**config.mk**
```make
export PLATFORM = ihp-sg13g2
export DESIGN_NAME = anita3_scaler_reader
export DESIGN_NICKNAME = d
export VERILOG_FILES = /design/src/rtl/anita3_scaler_pkg.sv /design/src/rtl/anita3_scaler_word_packer.sv /design/src/rtl/anita3_scaler_reader.sv
export SDC_FILE = /design/constraint.sdc
export NUM_CORES = 1
export LEC_CHECK = 0
export BUFFER_PORTS_ARGS = -buffer_cell sg13g2_buf_2
export CAP_MARGIN = 10
export CORE_MARGIN = 20
export CORE_UTILIZATION = 55
export CTS_CLUSTER_SIZE = 4
export DETAILED_ROUTE_END_ITERATION = 12
export GPL_TIMING_DRIVEN = 1
export PLACE_DENSITY = 0.86
export SLEW_MARGIN = 5
export SYNTH_ARGS = -nofsm -noshare
export SYNTH_HDL_FRONTEND = slang
export SYNTH_SLANG_ARGS = --single-unit
export TNS_END_PERCENT = 5
```
**constraint.sdc**
```tcl
create_clock -name clk33_i -period 2.94 [get_ports clk33_i]
set_clock_uncertainty 0.1 [all_clocks]
set_input_delay 0.294 -clock clk33_i [delete_from_list [all_inputs] [get_ports clk33_i]]
set_output_delay 0.294 -clock clk33_i [all_outputs]
set_load 0.1 [all_outputs]
```
**src/rtl/anita3_scaler_pkg.sv**
```systemverilog
// Shared definitions for the TURF scaler read port: address map, frame sizing and reader states.
package anita3_scaler_pkg;

    localparam int unsigned SCAL_ADDR_W = 6;
    localparam int unsigned DATA_W      = 32;
    localparam int unsigned BYTE_W      = 8;
    localparam int unsigned SEQ_W       = 8;

    localparam logic [SCAL_ADDR_W-1:0] SCAL_ADDR_C3PO    = 6'h00;
    localparam logic [SCAL_ADDR_W-1:0] SCAL_ADDR_SEC     = 6'h04;
    localparam logic [SCAL_ADDR_W-1:0] SCAL_ADDR_L3_BASE = 6'h20;

    typedef enum logic [2:0] {
        ST_IDLE,
        ST_RD_SEC,
        ST_OUT,
        ST_RD_C3PO,
        ST_RD_SCAL
    } reader_state_e;

    // Header word, C3PO word, then one word per four 8-bit L3 scalers.
    function automatic int unsigned frame_len(input int unsigned num_phi);
        return 32'(2 + num_phi / 2);
    endfunction

endpackage

```
**src/rtl/anita3_scaler_word_packer.sv**
```systemverilog
// Four-byte little-end-first shift register; packed_c presents the full word on the fourth byte.
module anita3_scaler_word_packer
    import anita3_scaler_pkg::*;
(
    input  logic              clk,
    input  logic              rst,
    input  logic              clr,
    input  logic              shift,
    input  logic [BYTE_W-1:0] byte_in,
    output logic [DATA_W-1:0] packed_c,
    output logic [1:0]        byte_cnt
);

    logic [DATA_W-BYTE_W-1:0] shreg;

    always_ff @(posedge clk) begin
        if (rst || clr) begin
            shreg    <= '0;
            byte_cnt <= '0;
        end else if (shift) begin
            shreg    <= {byte_in, shreg[DATA_W-BYTE_W-1:BYTE_W]};
            byte_cnt <= byte_cnt + 2'd1;
        end
    end

    // Incoming byte lands in the top lane so earlier bytes end up in the low lanes.
    assign packed_c = {byte_in, shreg};

endmodule

```
**src/rtl/anita3_scaler_reader.sv**
```systemverilog
// Per-PPS sequencer: reads seconds, C3PO and L3 scalers from the scaler port and streams a fixed frame.
module anita3_scaler_reader
    import anita3_scaler_pkg::*;
#(
    parameter int unsigned NUM_PHI = 16
) (
    input  logic                   clk33_i,
    input  logic                   rst_i,
    input  logic                   pps_i,
    output logic [SCAL_ADDR_W-1:0] scal_addr_o,
    input  logic [DATA_W-1:0]      scal_dat_i,
    output logic [DATA_W-1:0]      dat_o,
    output logic                   valid_o,
    input  logic                   ready_i,
    output logic                   last_o,
    output logic                   busy_o,
    output logic                   overrun_o
);

    localparam int unsigned FRAME_LEN = frame_len(NUM_PHI);
    localparam int unsigned WIDX_W    = $clog2(FRAME_LEN);
    localparam logic [WIDX_W-1:0] LAST_IDX = WIDX_W'(FRAME_LEN - 1);

    reader_state_e state_q, state_d;
    logic [SCAL_ADDR_W-1:0] addr_d;
    logic [DATA_W-1:0]      dat_d;
    logic                   valid_d, last_d, busy_d, overrun_d;
    logic [SEQ_W-1:0]       seq_q, seq_d;
    logic                   miss_q, miss_d;
    logic                   frame_miss_q, frame_miss_d;
    logic [WIDX_W-1:0]      widx_q, widx_d;

    logic                   handshake, start, drop;
    logic [WIDX_W-1:0]      scal_word;
    logic [WIDX_W+1:0]      scal_off;
    logic [DATA_W-1:0]      packed_word;
    logic [1:0]             byte_cnt;

    assign handshake = valid_o && ready_i;
    // A PPS coinciding with the final handshake is a clean restart, not an overrun.
    assign start     = pps_i && ((state_q == ST_IDLE) || ((state_q == ST_OUT) && handshake && last_o));
    assign drop      = pps_i && !start && (state_q != ST_IDLE);
    assign scal_word = widx_q - WIDX_W'(1);
    assign scal_off  = {scal_word, 2'b00};

    anita3_scaler_word_packer u_packer (
        .clk      (clk33_i),
        .rst      (rst_i),
        .clr      (start),
        .shift    (state_q == ST_RD_SCAL),
        .byte_in  (scal_dat_i[BYTE_W-1:0]),
        .packed_c (packed_word),
        .byte_cnt (byte_cnt)
    );

    // State and registered outputs.
    always_ff @(posedge clk33_i) begin
        if (rst_i) begin
            state_q      <= ST_IDLE;
            scal_addr_o  <= '0;
            dat_o        <= '0;
            valid_o      <= 1'b0;
            last_o       <= 1'b0;
            busy_o       <= 1'b0;
            overrun_o    <= 1'b0;
            seq_q        <= '0;
            miss_q       <= 1'b0;
            frame_miss_q <= 1'b0;
            widx_q       <= '0;
        end else begin
            state_q      <= state_d;
            scal_addr_o  <= addr_d;
            dat_o        <= dat_d;
            valid_o      <= valid_d;
            last_o       <= last_d;
            busy_o       <= busy_d;
            overrun_o    <= overrun_d;
            seq_q        <= seq_d;
            miss_q       <= miss_d;
            frame_miss_q <= frame_miss_d;
            widx_q       <= widx_d;
        end
    end

    // Next-state and next-output logic; widx_q is the index of the word held in dat_o.
    always_comb begin
        state_d      = state_q;
        addr_d       = scal_addr_o;
        dat_d        = dat_o;
        valid_d      = valid_o;
        last_d       = last_o;
        busy_d       = busy_o;
        overrun_d    = overrun_o;
        seq_d        = seq_q;
        miss_d       = miss_q;
        frame_miss_d = frame_miss_q;
        widx_d       = widx_q;

        if (drop) begin
            overrun_d = 1'b1;
            miss_d    = 1'b1;
        end

        case (state_q)
            ST_RD_SEC: begin
                dat_d   = {scal_dat_i[DATA_W-1:16], frame_miss_q, 7'b0, seq_q};
                valid_d = 1'b1;
                last_d  = 1'b0;
                state_d = ST_OUT;
            end
            ST_OUT: begin
                if (handshake) begin
                    valid_d = 1'b0;
                    last_d  = 1'b0;
                    widx_d  = widx_q + WIDX_W'(1);
                    if (last_o) begin
                        state_d = ST_IDLE;
                        busy_d  = 1'b0;
                        seq_d   = seq_q + SEQ_W'(1);
                    end else if (widx_q == '0) begin
                        state_d = ST_RD_C3PO;
                        addr_d  = SCAL_ADDR_C3PO;
                    end else begin
                        state_d = ST_RD_SCAL;
                        addr_d  = SCAL_ADDR_L3_BASE + SCAL_ADDR_W'(scal_off);
                    end
                end
            end
            ST_RD_C3PO: begin
                dat_d   = scal_dat_i;
                valid_d = 1'b1;
                last_d  = (widx_q == LAST_IDX);
                state_d = ST_OUT;
            end
            ST_RD_SCAL: begin
                // Addresses run one cycle ahead of captures; the fourth capture completes the word.
                if (byte_cnt == 2'd3) begin
                    dat_d   = packed_word;
                    valid_d = 1'b1;
                    last_d  = (widx_q == LAST_IDX);
                    state_d = ST_OUT;
                end else begin
                    addr_d = scal_addr_o + SCAL_ADDR_W'(1);
                end
            end
            default: ;
        endcase

        if (start) begin
            state_d      = ST_RD_SEC;
            addr_d       = SCAL_ADDR_SEC;
            busy_d       = 1'b1;
            widx_d       = '0;
            frame_miss_d = miss_q;
            miss_d       = 1'b0;
        end
    end

endmodule

```
=== After elaboration in Yosys (flattened, before gate mapping) ===
Cells that the tools add are included.
W data, S select, Z words.

* Word-level logic and storage cells: 90
* Bits in registers: 85
* Output and inout port bits: 42

* Mux-type cells: 23
* $add $sub $neg: 6
* Reduce and logical (&&, ||, !) cells: 32
* Equal/unequal tests: 14

{| class="wikitable"
|+ Operators by type and width
! operator !! number
|-
| $pmux W32 S3 || 1
|-
| $mux W32 || 1
|-
| $mux W6 || 4
|-
| $mux W3 || 5
|-
| $reduce_and A3 Y1 || 5
|-
| $ne A3 B3 Y1 const B || 4
|-
| $pmux W6 S2 || 1
|-
| $reduce_bool A3 Y1 || 4
|-
| $pmux W3 S3 || 1
|-
| $add A8 B1 Y8 const B || 1
|-
| $mux W1 || 8
|-
| $ne A2 B2 Y1 const B || 4
|-
| $reduce_and A4 Y1 || 2
|-
| $reduce_bool A2 Y1 || 4
|-
| $reduce_bool A4 Y1 || 2
|-
| $add A6 B1 Y6 const B || 1
|-
| $add A6 B6 Y6 const A || 1
|-
| $eq A3 B2 Y1 const B || 2
|-
| $logic_and A1 B1 Y1 || 6
|-
| $add A4 B1 Y4 const B || 1
|-
| $eq A4 B4 Y1 const B || 1
|-
| $logic_not A4 Y1 || 1
|-
| $pmux W1 S4 || 1
|-
| $reduce_and A2 Y1 || 2
|-
| 10 further kinds || 12
|}

=== Logic depth before layout (Yosys ltp) ===
Gate-level depths: netlist of the first run.

* Depth after elaboration: 8
* Depth in mapped cells: 8
* Mapped depth without buffers: 5

=== Modules after synthesis ===
From an unflattened synthesis of the first run, not the netlist that was laid out.

* Cell total of the unflattened synthesis: 465
* Area, all modules: 8024.6 sq um

{| class="wikitable"
|+ By module, submodules not included
! module !! area an instance (sq um) !! sequential area each (sq um) !! cells an instance !! times used
|-
| anita3_scaler_reader || 5662.3 || 2890.3 || 343 || 1
|-
| anita3_scaler_word_packer || 2362.3 || 1273.7 || 122 || 1
|}

=== Worst setup path before layout of the first run ===
No wires, ideal clock.

* Path kind: reg2reg
* Start: reg last_o
* End: reg seq_q[7]
* Arrival time: 1266 ps
* Slack: 1450 ps
* Cell stages (with the launch flop): 6
* Buffers on the path: 0
* Period minus slack after synthesis: 1490 ps
* Setup time: 124 ps
* Path through: dfrbpq_1 and3_1 nand4_1 nor3_2 xnor2_1 nor2_1

* Longest elaborated chain between the ends: 1

{| class="wikitable"
|+ Ends and longest elaborated chain
! item !! RTL line !! text
|-
| from (decl) || anita3_scaler_reader.sv:15 || <nowiki>output logic last_o,</nowiki>
|-
| from (signal assigned) || anita3_scaler_reader.sv:75 || <nowiki>last_o <= last_d;</nowiki>
|-
| $reduce_and A3 Y1 (no line) || -- ||
|-
| to (signal assigned) || anita3_scaler_reader.sv:78 || <nowiki>seq_q <= seq_d;</nowiki>
|-
| to (decl) || anita3_scaler_reader.sv:28 || <nowiki>logic [SEQ_W-1:0] seq_q, seq_d;</nowiki>
|}

Every way passes these cells.
A chain may end at the register's enable or synchronous reset.

=== Worst setup path in the final report of the first run ===
* Start: reg state_q[2]
* End: reg u_packer.shreg[6]

* Longest elaborated chain between the ends: 6

{| class="wikitable"
|+ Ends and longest elaborated chain
! item !! RTL line !! text
|-
| from (decl) || anita3_scaler_reader.sv:24 || <nowiki>reader_state_e state_q, state_d;</nowiki>
|-
| from (signal assigned) || anita3_scaler_reader.sv:71 || <nowiki>state_q <= state_d;</nowiki>
|-
| $eq A3 B2 Y1 || anita3_scaler_reader.sv:41 || <nowiki>assign start = pps_i && ((state_q == ST_IDLE) || ((state_q == ST_OUT) && handshake && last_o));</nowiki>
|-
| $logic_and A1 B1 Y1 (2 in series) || anita3_scaler_reader.sv:41 ||
|-
| $logic_or A1 B1 Y1 || anita3_scaler_reader.sv:41 ||
|-
| $logic_and A1 B1 Y1 || anita3_scaler_reader.sv:41 ||
|-
| $logic_or A1 B1 Y1 || anita3_scaler_word_packer.sv:17 || <nowiki>if (rst || clr) begin</nowiki>
|-
| to (signal assigned) || anita3_scaler_word_packer.sv:21 || <nowiki>shreg <= {byte_in, shreg[DATA_W-BYTE_W-1:BYTE_W]};</nowiki>
|-
| to (decl) || anita3_scaler_word_packer.sv:14 || <nowiki>logic [DATA_W-BYTE_W-1:0] shreg;</nowiki>
|}

Parallel ways exist; a longest one is shown, timed or not.

==> qor.txt, run 1 <==
Element type at the critical path start: register
Kind of end point of the critical path: register
Dpl cell area: 8920 um2
Sequential Power Share: 61.7%
Setup ws final: 1.13 ns
Internal power summed over all cells: 2100 uW
Die span in x: 158 um
Arr. time, crit path: 1.93 ns
Wire length of the first global-routing pass: 25.0 mm
Clock tree root buffer cell: buf_4
Largest area contributor in the netlist: dfrbpq_1
Achievable Freq: 0.553 GHz
Final std cell area, no fill: 9380 um2
Tap cell count: 0
Hold crit path type: input port to register
Leakage dissipation: 0.296 uW
Pwr Density: 282 nW/um2
Violations in the final reports: fanout limit
Die area: 25100 um2
Sequential fraction of the synthesis area: 54.0%
CP Cell Sequence: buf_1 > or2_2 > a21oi_2 > nand2_2 > nand2b_1 > buf_1 > buf_1 > buf_1 > a21oi_1
Post-layout power: 2640 uW
Main synth FF type: dfrbpq_1
Total overflow reported by the global router: 0
Number of max-slew violations in the final report: 0
Net count of the finished layout: 682
Pins over their fanout limit: 1
Multi-input combinational cell area: 3040 um2
DRC violation total after the first TritonRoute iteration: 307
Number of buffers inserted during clock tree synthesis: 17
Hold EP: busy_o$_SDFFE_PP0P_
Routed via count divided by cell count: 5.86
Aggregate negative setup slack: 0 ns
# hold bufs at CTS: 0
Core area: 13400 um2
Most repeated library cell on the critical path: buf_1
P_sw: 540 uW
Slowest library cell on the worst path: dfrbpq_1
Min-Delay Path Depth: 2
Clock transition at path regs: 0.04 ns
Worst hold slack after final layout: 0.0354 ns
Number of buffers inserted by port buffering: 77
Worst Path Buf+Inv: 4
Time the worst path needs with I/O delays and setup: 1.81 ns
Starting density of the core: 57.6%
Top post-synthesis cells by area: dfrbpq_1 (54%), nand2_1 (7.3%), a21oi_1 (5.4%)
Combinational power share: 10.4%
Highest ir drop seen on vdd: 3760 uV
Resized cells post-CTS: 0
Die span in y: 158 um
Top fanout value on the critical path: 8
Post-DP HPWL: 12.7 mm
Max_slew headroom: 83.9%
Maximum number of pins on one net before global-route repair: 17
Run status: complete, but fails checks
Number of inserted filler cells in the final layout: 651
HP Start: rst_i
Terminus of the critical flop-to-flop path: u_packer.shreg[6]$_SDFFE_PP0P_
Largest stage delay on the critical path: 0.21 ns
Number of detailed-routing iterations run before antenna repair: 4
Flip-flop and latch count after synthesis: 85
TritonCTS clock tree: built
Total number of vias: 3841
Fin crit share: 61.5%
Max Cap Viol: 0
Insertion delay to the later sink of the worst-skew pair: 0.34 ns
Type of the worst setup path: register to register
CTS max path bufs: 2
Worst-case setup slack after placement: 1.18 ns
CTS sink count: 85
Number of levels in the clock H-tree: 4
Via count of the first global-routing pass: 3725
Worst reg-to-reg setup slack: 1.13 ns
Share of Yosys cell area claimed by the top area cell type: 54.0%
Final wirelength: 16.0 mm
Mean Syn Cell Area: 16.9 um2
Clock power share: 27.8%
Top cell family by delay on the critical path: buffers and inverters
Ys Warns: 1
R2r worst-path depth: 9
CP required: 3.06 ns
Synth Cell Area: 7710 um2
Worst r2r src: state_q[2]$_SDFFE_PP0P_
Final number of setup-violating endpoints: 0
Unique cell type count in the Yosys netlist: 34
Number of antenna violations at the first check in global routing: 0
Area growth syn-to-layout: 21.5%
Hold Fails Final Rpt: 0
Setup repair after global routing missed its margin: false
Remaining antenna violation count: 0
Placement row count: 30
Fraction of layout instances using a drive strength above 1: 16.6%
Global router's overall resource usage: 8.72%
FF/Latch Area: 4160 um2
Post-CTS repair timing setup buffer count: 0
Count of inserted antenna diode cells: 0
Post-Synthesis Cells: 457
Slew of the pin with the lowest slew margin: 0.403 ns
Proportion of total power due to net switching: 20.5%
Avg WL per Cell: 24.4 um
Final estimated routing congestion in global placement: 0.530
IO Pins: 78
Post-route DRC: 0
-- cells in the final DEF (no fill, tap or decap), types with 2 or more instances in the layout --
cell type / synthesis / final
a21oi_1: 46 / 46
a21oi_2: 3 / 3
a221oi_1: 17 / 17
a22oi_1: 12 / 12
and2_1: 5 / 5
and3_1: 17 / 17
buf_1: 7 / 41
buf_2: 17 / 77
buf_8: 5 / 16
dfrbpq_1: 85 / 85
inv_1: 19 / 30
nand2_1: 78 / 78
nand2b_1: 3 / 3
nand3_1: 7 / 7
nand4_1: 4 / 4
nor2_1: 50 / 50
nor2_2: 4 / 4
nor2b_1: 2 / 2
nor3_1: 31 / 31
nor3_2: 3 / 3
nor4_1: 2 / 2
nor4_2: 2 / 2
o21ai_1: 12 / 12
tiehi: 1 / 85
xnor2_1: 11 / 11
xor2_1: 5 / 5
-- flip-flops by register name (all words and copies together), names as in the netlist --
name / cells
busy_o: 1
dat_o: 32
frame_miss_q: 1
last_o: 1
miss_q: 1
overrun_o: 1
scal_addr_o: 6
seq_q: 8
state_q: 3
u_packer.byte_cnt: 2
u_packer.shreg: 24
valid_o: 1
widx_q: 4
-- area by class of cell --
class / count / area share (%)
tie: 85 / 6.58
clock buffer: 17 / 4.18
sequential: 85 / 44.4
timing repair buffer: 118 / 10.6
clock inverter: 11 / 0.639
inverter: 19 / 1.10
multi-input combinational: 320 / 32.5
-- worst max-delay path by stage --
stage	from	endpoint	slack (ns)	cells after the start
floorplan	last_o$_SDFFE_PP0P_	seq_q[7]$_SDFFE_PP0P_	1.45	5
global placement	ready_i	u_packer.shreg[22]$_SDFFE_PP0P_	1.23	9
detailed placement	state_q[2]$_SDFFE_PP0P_	u_packer.shreg[6]$_SDFFE_PP0P_	1.18	9
CTS	state_q[2]$_SDFFE_PP0P_	u_packer.shreg[21]$_SDFFE_PP0P_	1.16	9
global route	state_q[2]$_SDFFE_PP0P_	u_packer.shreg[21]$_SDFFE_PP0P_	1.00	9
finish	state_q[2]$_SDFFE_PP0P_	u_packer.shreg[6]$_SDFFE_PP0P_	1.13	9
-- per-stage QoR --
| stage | util (%) | cells |
|---|---|---|
| finish | 70.0 | 655 |
| detailed placement | 66.6 | 627 |
| CTS | 70.0 | 655 |
| global placement | 66.6 | 627 |
| floorplan | - | 541 |
| global route | 70.0 | 655 |
-- power groups by stage --
stage	clock [uW]	sequential (uW)	combinational, uW
3_3_place_gp	0	1650	267
5_1_grt	789	1630	293
3_5_place_dp	0	1650	272
6_report	735	1630	275
2_1_floorplan	0	1770	85.4
4_1_cts	743	1630	273
-- synthesized netlist by cell type, types with 2 or more instances --
| cell type | count |
|---|---|
| a22oi_1 | 12 |
| buf_4 | 2 |
| dfrbpq_1 | 85 |
| and2_1 | 5 |
| nor2_1 | 50 |
| and3_1 | 17 |
| xor2_1 | 5 |
| buf_2 | 17 |
| nor3_2 | 3 |
| nor3_1 | 31 |
| a21oi_1 | 46 |
| nor2_2 | 4 |
| buf_8 | 5 |
| nor4_2 | 2 |
| nor4_1 | 2 |
| inv_1 | 19 |
| nor2b_1 | 2 |
| buf_1 | 7 |
| a21oi_2 | 3 |
| nand4_1 | 4 |
| nand2b_1 | 3 |
| nand3_1 | 7 |
| nand2_1 | 78 |
| xnor2_1 | 11 |
| a221oi_1 | 17 |
| o21ai_1 | 12 |
-- per-layer routing --
| metal | up-vias | GRT usage [%] | wire, um | part of all wire, % |
|---|---|---|---|---|
| Metal5 | - | 0 | 1 | 0.0062 |
| Metal4 | 2 | 0.0897 | 810 | 5.1 |
| Metal3 | 163 | 12.6 | 6570 | 41 |
| Metal2 | 1744 | 23.5 | 8620 | 54 |
| Metal1 | 1932 | - | - | - |
-- logic make-up (layout without fill, tap and decap cells) --
kind of cell,after synthesis,in the layout,share of synthesized area [%]
xor+xnor,16,16,3.01
simple gates,212,212,23.7
mux,1,1,0.235
compound gates,91,91,12.5
flops,85,85,54.0
other cells,1,85,0.0941
buf+inv,51,165,6.49
-- worst reg2reg max path, stage by stage (launching register included) --
cell and delay (ns):
dfrbpq_1 0.21, buf_1 0.13, or2_2 0.18, a21oi_2 0.14, nand2_2 0.10, nand2b_1 0.16
buf_1 0.21, buf_1 0.21, buf_1 0.19, a21oi_1 0.07
Note: power is estimated with default switching activity, not from simulation.
==> run 2: changes to the inputs <==
Settings changed: ABC_AREA set to 1.
Clock period 2.94 ns to 1.9 ns, I/O delays scaled along.
==> qor.txt, run 2 <==
Run status: complete, but fails checks
Violations in the final reports: fanout limit
Final number of setup-violating endpoints: 0
Number of buffers inserted by port buffering: 77
Pwr Density: 480 nW/um2
Number of detailed-routing iterations run before antenna repair: 5
Die span in y: 158 um
Clock transition at path regs: 0.04 ns
Synth Cell Area: 7600 um2
Most common cell after layout, fill and taps aside: nand2_1
IO Pins: 78
Number of max-slew violations in the final report: 0
Placement row count: 30
CP Cell Sequence: nor2_2 > nand2_2 > nor2_2 > nor2_2 > buf_1 > buf_1 > buf_1 > a21oi_1 > a21oi_1 > nor2_1
Ys Warns: 1
Final wirelength: 16.2 mm
Tap cell count: 0
Register containing the most flip-flops in the final layout: dat_o
Fraction of layout instances using a drive strength above 1: 17.4%
Number of levels in the clock H-tree: 4
Starting density of the core: 57.2%
Dpl cell area: 8890 um2
Core area: 13300 um2
Clock power share: 24.3%
Die area: 24800 um2
Count of inserted antenna diode cells: 0
Largest area contributor in the netlist: dfrbpq_1
Post-DP HPWL: 12.4 mm
Post-Synthesis Cells: 474
Clock tree root buffer cell: buf_4
Die span in x: 158 um
Top post-synthesis cells by area: dfrbpq_1 (55%), a21oi_1 (9.7%), nand2_1 (9.4%)
Total overflow reported by the global router: 0
Final estimated routing congestion in global placement: 0.539
Post-route DRC: 0
Hold EP: u_packer.shreg[23]$_SDFFE_PP0P_
Sequential fraction of the synthesis area: 54.8%
P_sw: 1190 uW
Aggregate negative setup slack: 0 ns
Leading cell types by count after synthesis: nand2_1 (98), dfrbpq_1 (85), a21oi_1 (81), nor2_1 (50), o21ai_1 (25)
Top fanout value on the critical path: 8
Fin crit share: 87.1%
Unique cell type count in the Yosys netlist: 28
Leakage dissipation: 0.281 uW
Number of buffers inserted during clock tree synthesis: 17
Post-CTS repair timing setup buffer count: 0
Slowest library cell on the worst path: dfrbpq_1
Most frequent cells in the layout: nand2_1 (98), dfrbpq_1 (85), tiehi (85)
Global router's overall resource usage: 9.01%
Setup ws final: 0.246 ns
Share of Yosys cell area claimed by the top area cell type: 54.8%
Remaining antenna violation count: 0
Element type at the critical path start: register
Final Util: 72.8%
R2r worst-path depth: 10
Terminus of the critical flop-to-flop path: dat_o[22]$_SDFFE_PP0P_
Achievable Freq: 0.605 GHz
Time the worst path needs with I/O delays and setup: 1.65 ns
Worst r2r src: state_q[1]$_SDFFE_PP0P_
Kind of end point of the critical path: register
Hold crit path type: input port to register
Combinational power share: 18.7%
Insertion delay to the later sink of the worst-skew pair: 0.34 ns
CP required: 2.02 ns
Highest ir drop seen on vdd: 5240 uV
CTS sink count: 85
Area growth syn-to-layout: 27.3%
Worst-case setup slack after placement: 0.351 ns
HP Start: scal_dat_i[7]
Post-layout power: 4640 uW
Internal power summed over all cells: 3450 uW
Sequential Power Share: 57.0%
Net count of the finished layout: 724
Maximum number of pins on one net before global-route repair: 17
Hold Fails Final Rpt: 0
Pins over their fanout limit: 1
Number of antenna violations at the first check in global routing: 0
Final std cell area, no fill: 9670 um2
Max_slew headroom: 91.1%
Wire length of the first global-routing pass: 25.1 mm
Routed via count divided by cell count: 5.68
Main synth FF type: dfrbpq_1
Avg WL per Cell: 23.2 um
Proportion of total power due to net switching: 25.6%
Min-Delay Path Depth: 3
CTS max path bufs: 2
DRC violation total after the first TritonRoute iteration: 282
Most frequent cell after synthesis: nand2_1
Setup repair after global routing missed its margin: false
Worst reg-to-reg setup slack: 0.25 ns
Slew of the pin with the lowest slew margin: 0.222 ns
Biggest regs: dat_o x32, u_packer.shreg x24, seq_q x8
Max Cap Viol: 0
Via count of the first global-routing pass: 3905
Flip-flop and latch count after synthesis: 85
Total number of vias: 3959
Largest register FFs: 32
Mean Syn Cell Area: 16.0 um2
Largest stage delay on the critical path: 0.24 ns
Arr. time, crit path: 1.77 ns
TritonCTS clock tree: built
Type of the worst setup path: register to register
run 2: cell count changes after synthesis, moves of 4 or more:
cell	before	now
and3_1	17	0
a21oi_2	3	10
buf_2	17	9
nor2b_1	2	11
nor3_1	31	15
inv_2	0	5
nand2_1	78	98
xnor2_1	11	4
a221oi_1	17	8
o21ai_1	12	25
xor2_1	5	0
a21oi_1	46	81
a22oi_1	12	8
run 2: cells by family after synthesis:
kind of cell / synth area share (%)
other: 0.0956
DFF: 54.8
and+or+nand+nor: 21.2
AOI/OAI and AO/OA: 17.2
buffers and inverters: 5.90
xor gates and xnor gates: 0.764
run 2: metrics by stage:
step / hold WS (ns) / instances
after detailed placement: 0.185 / 649
after CTS: 0.000209 / 695
after global routing: 0.000182 / 697
after global placement: 0.180 / 649
final: 0.0108 / 697
after floorplan: 0.167 / 558
run 2: worst max-delay path by stage:
stage / from / end / slack [ns] / depth (start not counted)
6_report: state_q[1]$_SDFFE_PP0P_ / dat_o[22]$_SDFFE_PP0P_ / 0.25 / 10
5_1_grt: state_q[1]$_SDFFE_PP0P_ / dat_o[22]$_SDFFE_PP0P_ / 0.12 / 10
4_1_cts: state_q[1]$_SDFFE_PP0P_ / dat_o[25]$_SDFFE_PP0P_ / 0.32 / 10
3_5_place_dp: state_q[1]$_SDFFE_PP0P_ / dat_o[25]$_SDFFE_PP0P_ / 0.35 / 10
3_3_place_gp: state_q[1]$_SDFFE_PP0P_ / dat_o[22]$_SDFFE_PP0P_ / 0.46 / 10
2_1_floorplan: valid_o$_SDFFE_PP0P_ / u_packer.byte_cnt[1]$_SDFFE_PP0P_ / 0.52 / 9
run 2: power by group through the flow:
stage | Combinational, uW | Sequential (uW) | Clock (uW)
after global placement | 814 | 2670 | 0
after detailed placement | 830 | 2670 | 0
after CTS | 860 | 2650 | 1140
final | 867 | 2650 | 1130
after floorplan | 266 | 3050 | 0
after global routing | 922 | 2660 | 1210
run 2: per-layer routing:
layer | part of all wire (%) | vias to the layer above | wire length [um] | track usage (%)
Metal2 | 54 | 1787 | 8690 | 24.4
Metal5 | 0.26 | - | 42 | 0
Metal1 | - | 2005 | - | -
Metal4 | 5.4 | 4 | 880 | 0
Metal3 | 41 | 163 | 6560 | 13.0
run 2: cell type report:
| cell class | count | area (um2) |
|---|---|---|
| sequential | 85 | 4160 |
| fill | 611 | 3610 |
| multi-input combinational | 338 | 2980 |
| timing repair buffer | 135 | 1300 |
| tie | 85 | 617 |
| clock buffer | 17 | 392 |
| inverter | 26 | 161 |
| clock inverter | 11 | 59.9 |
run 2: worst max-delay path, delay by kind of cell, from the launching register on:
| family | cells | cell delay [ns] |
|---|---|---|
| DFF | 1 | 0.24 |
| and+or+nand+nor | 5 | 0.56 |
| AOI/OAI and AO/OA | 2 | 0.18 |
| buffers and inverters | 3 | 0.45 |
run 2: repair_timing:
action                                 4_1_cts  5_1_grt
resized for setup                            0        0
endpoints found under the hold margin       25        2
hold buffers                                18        2
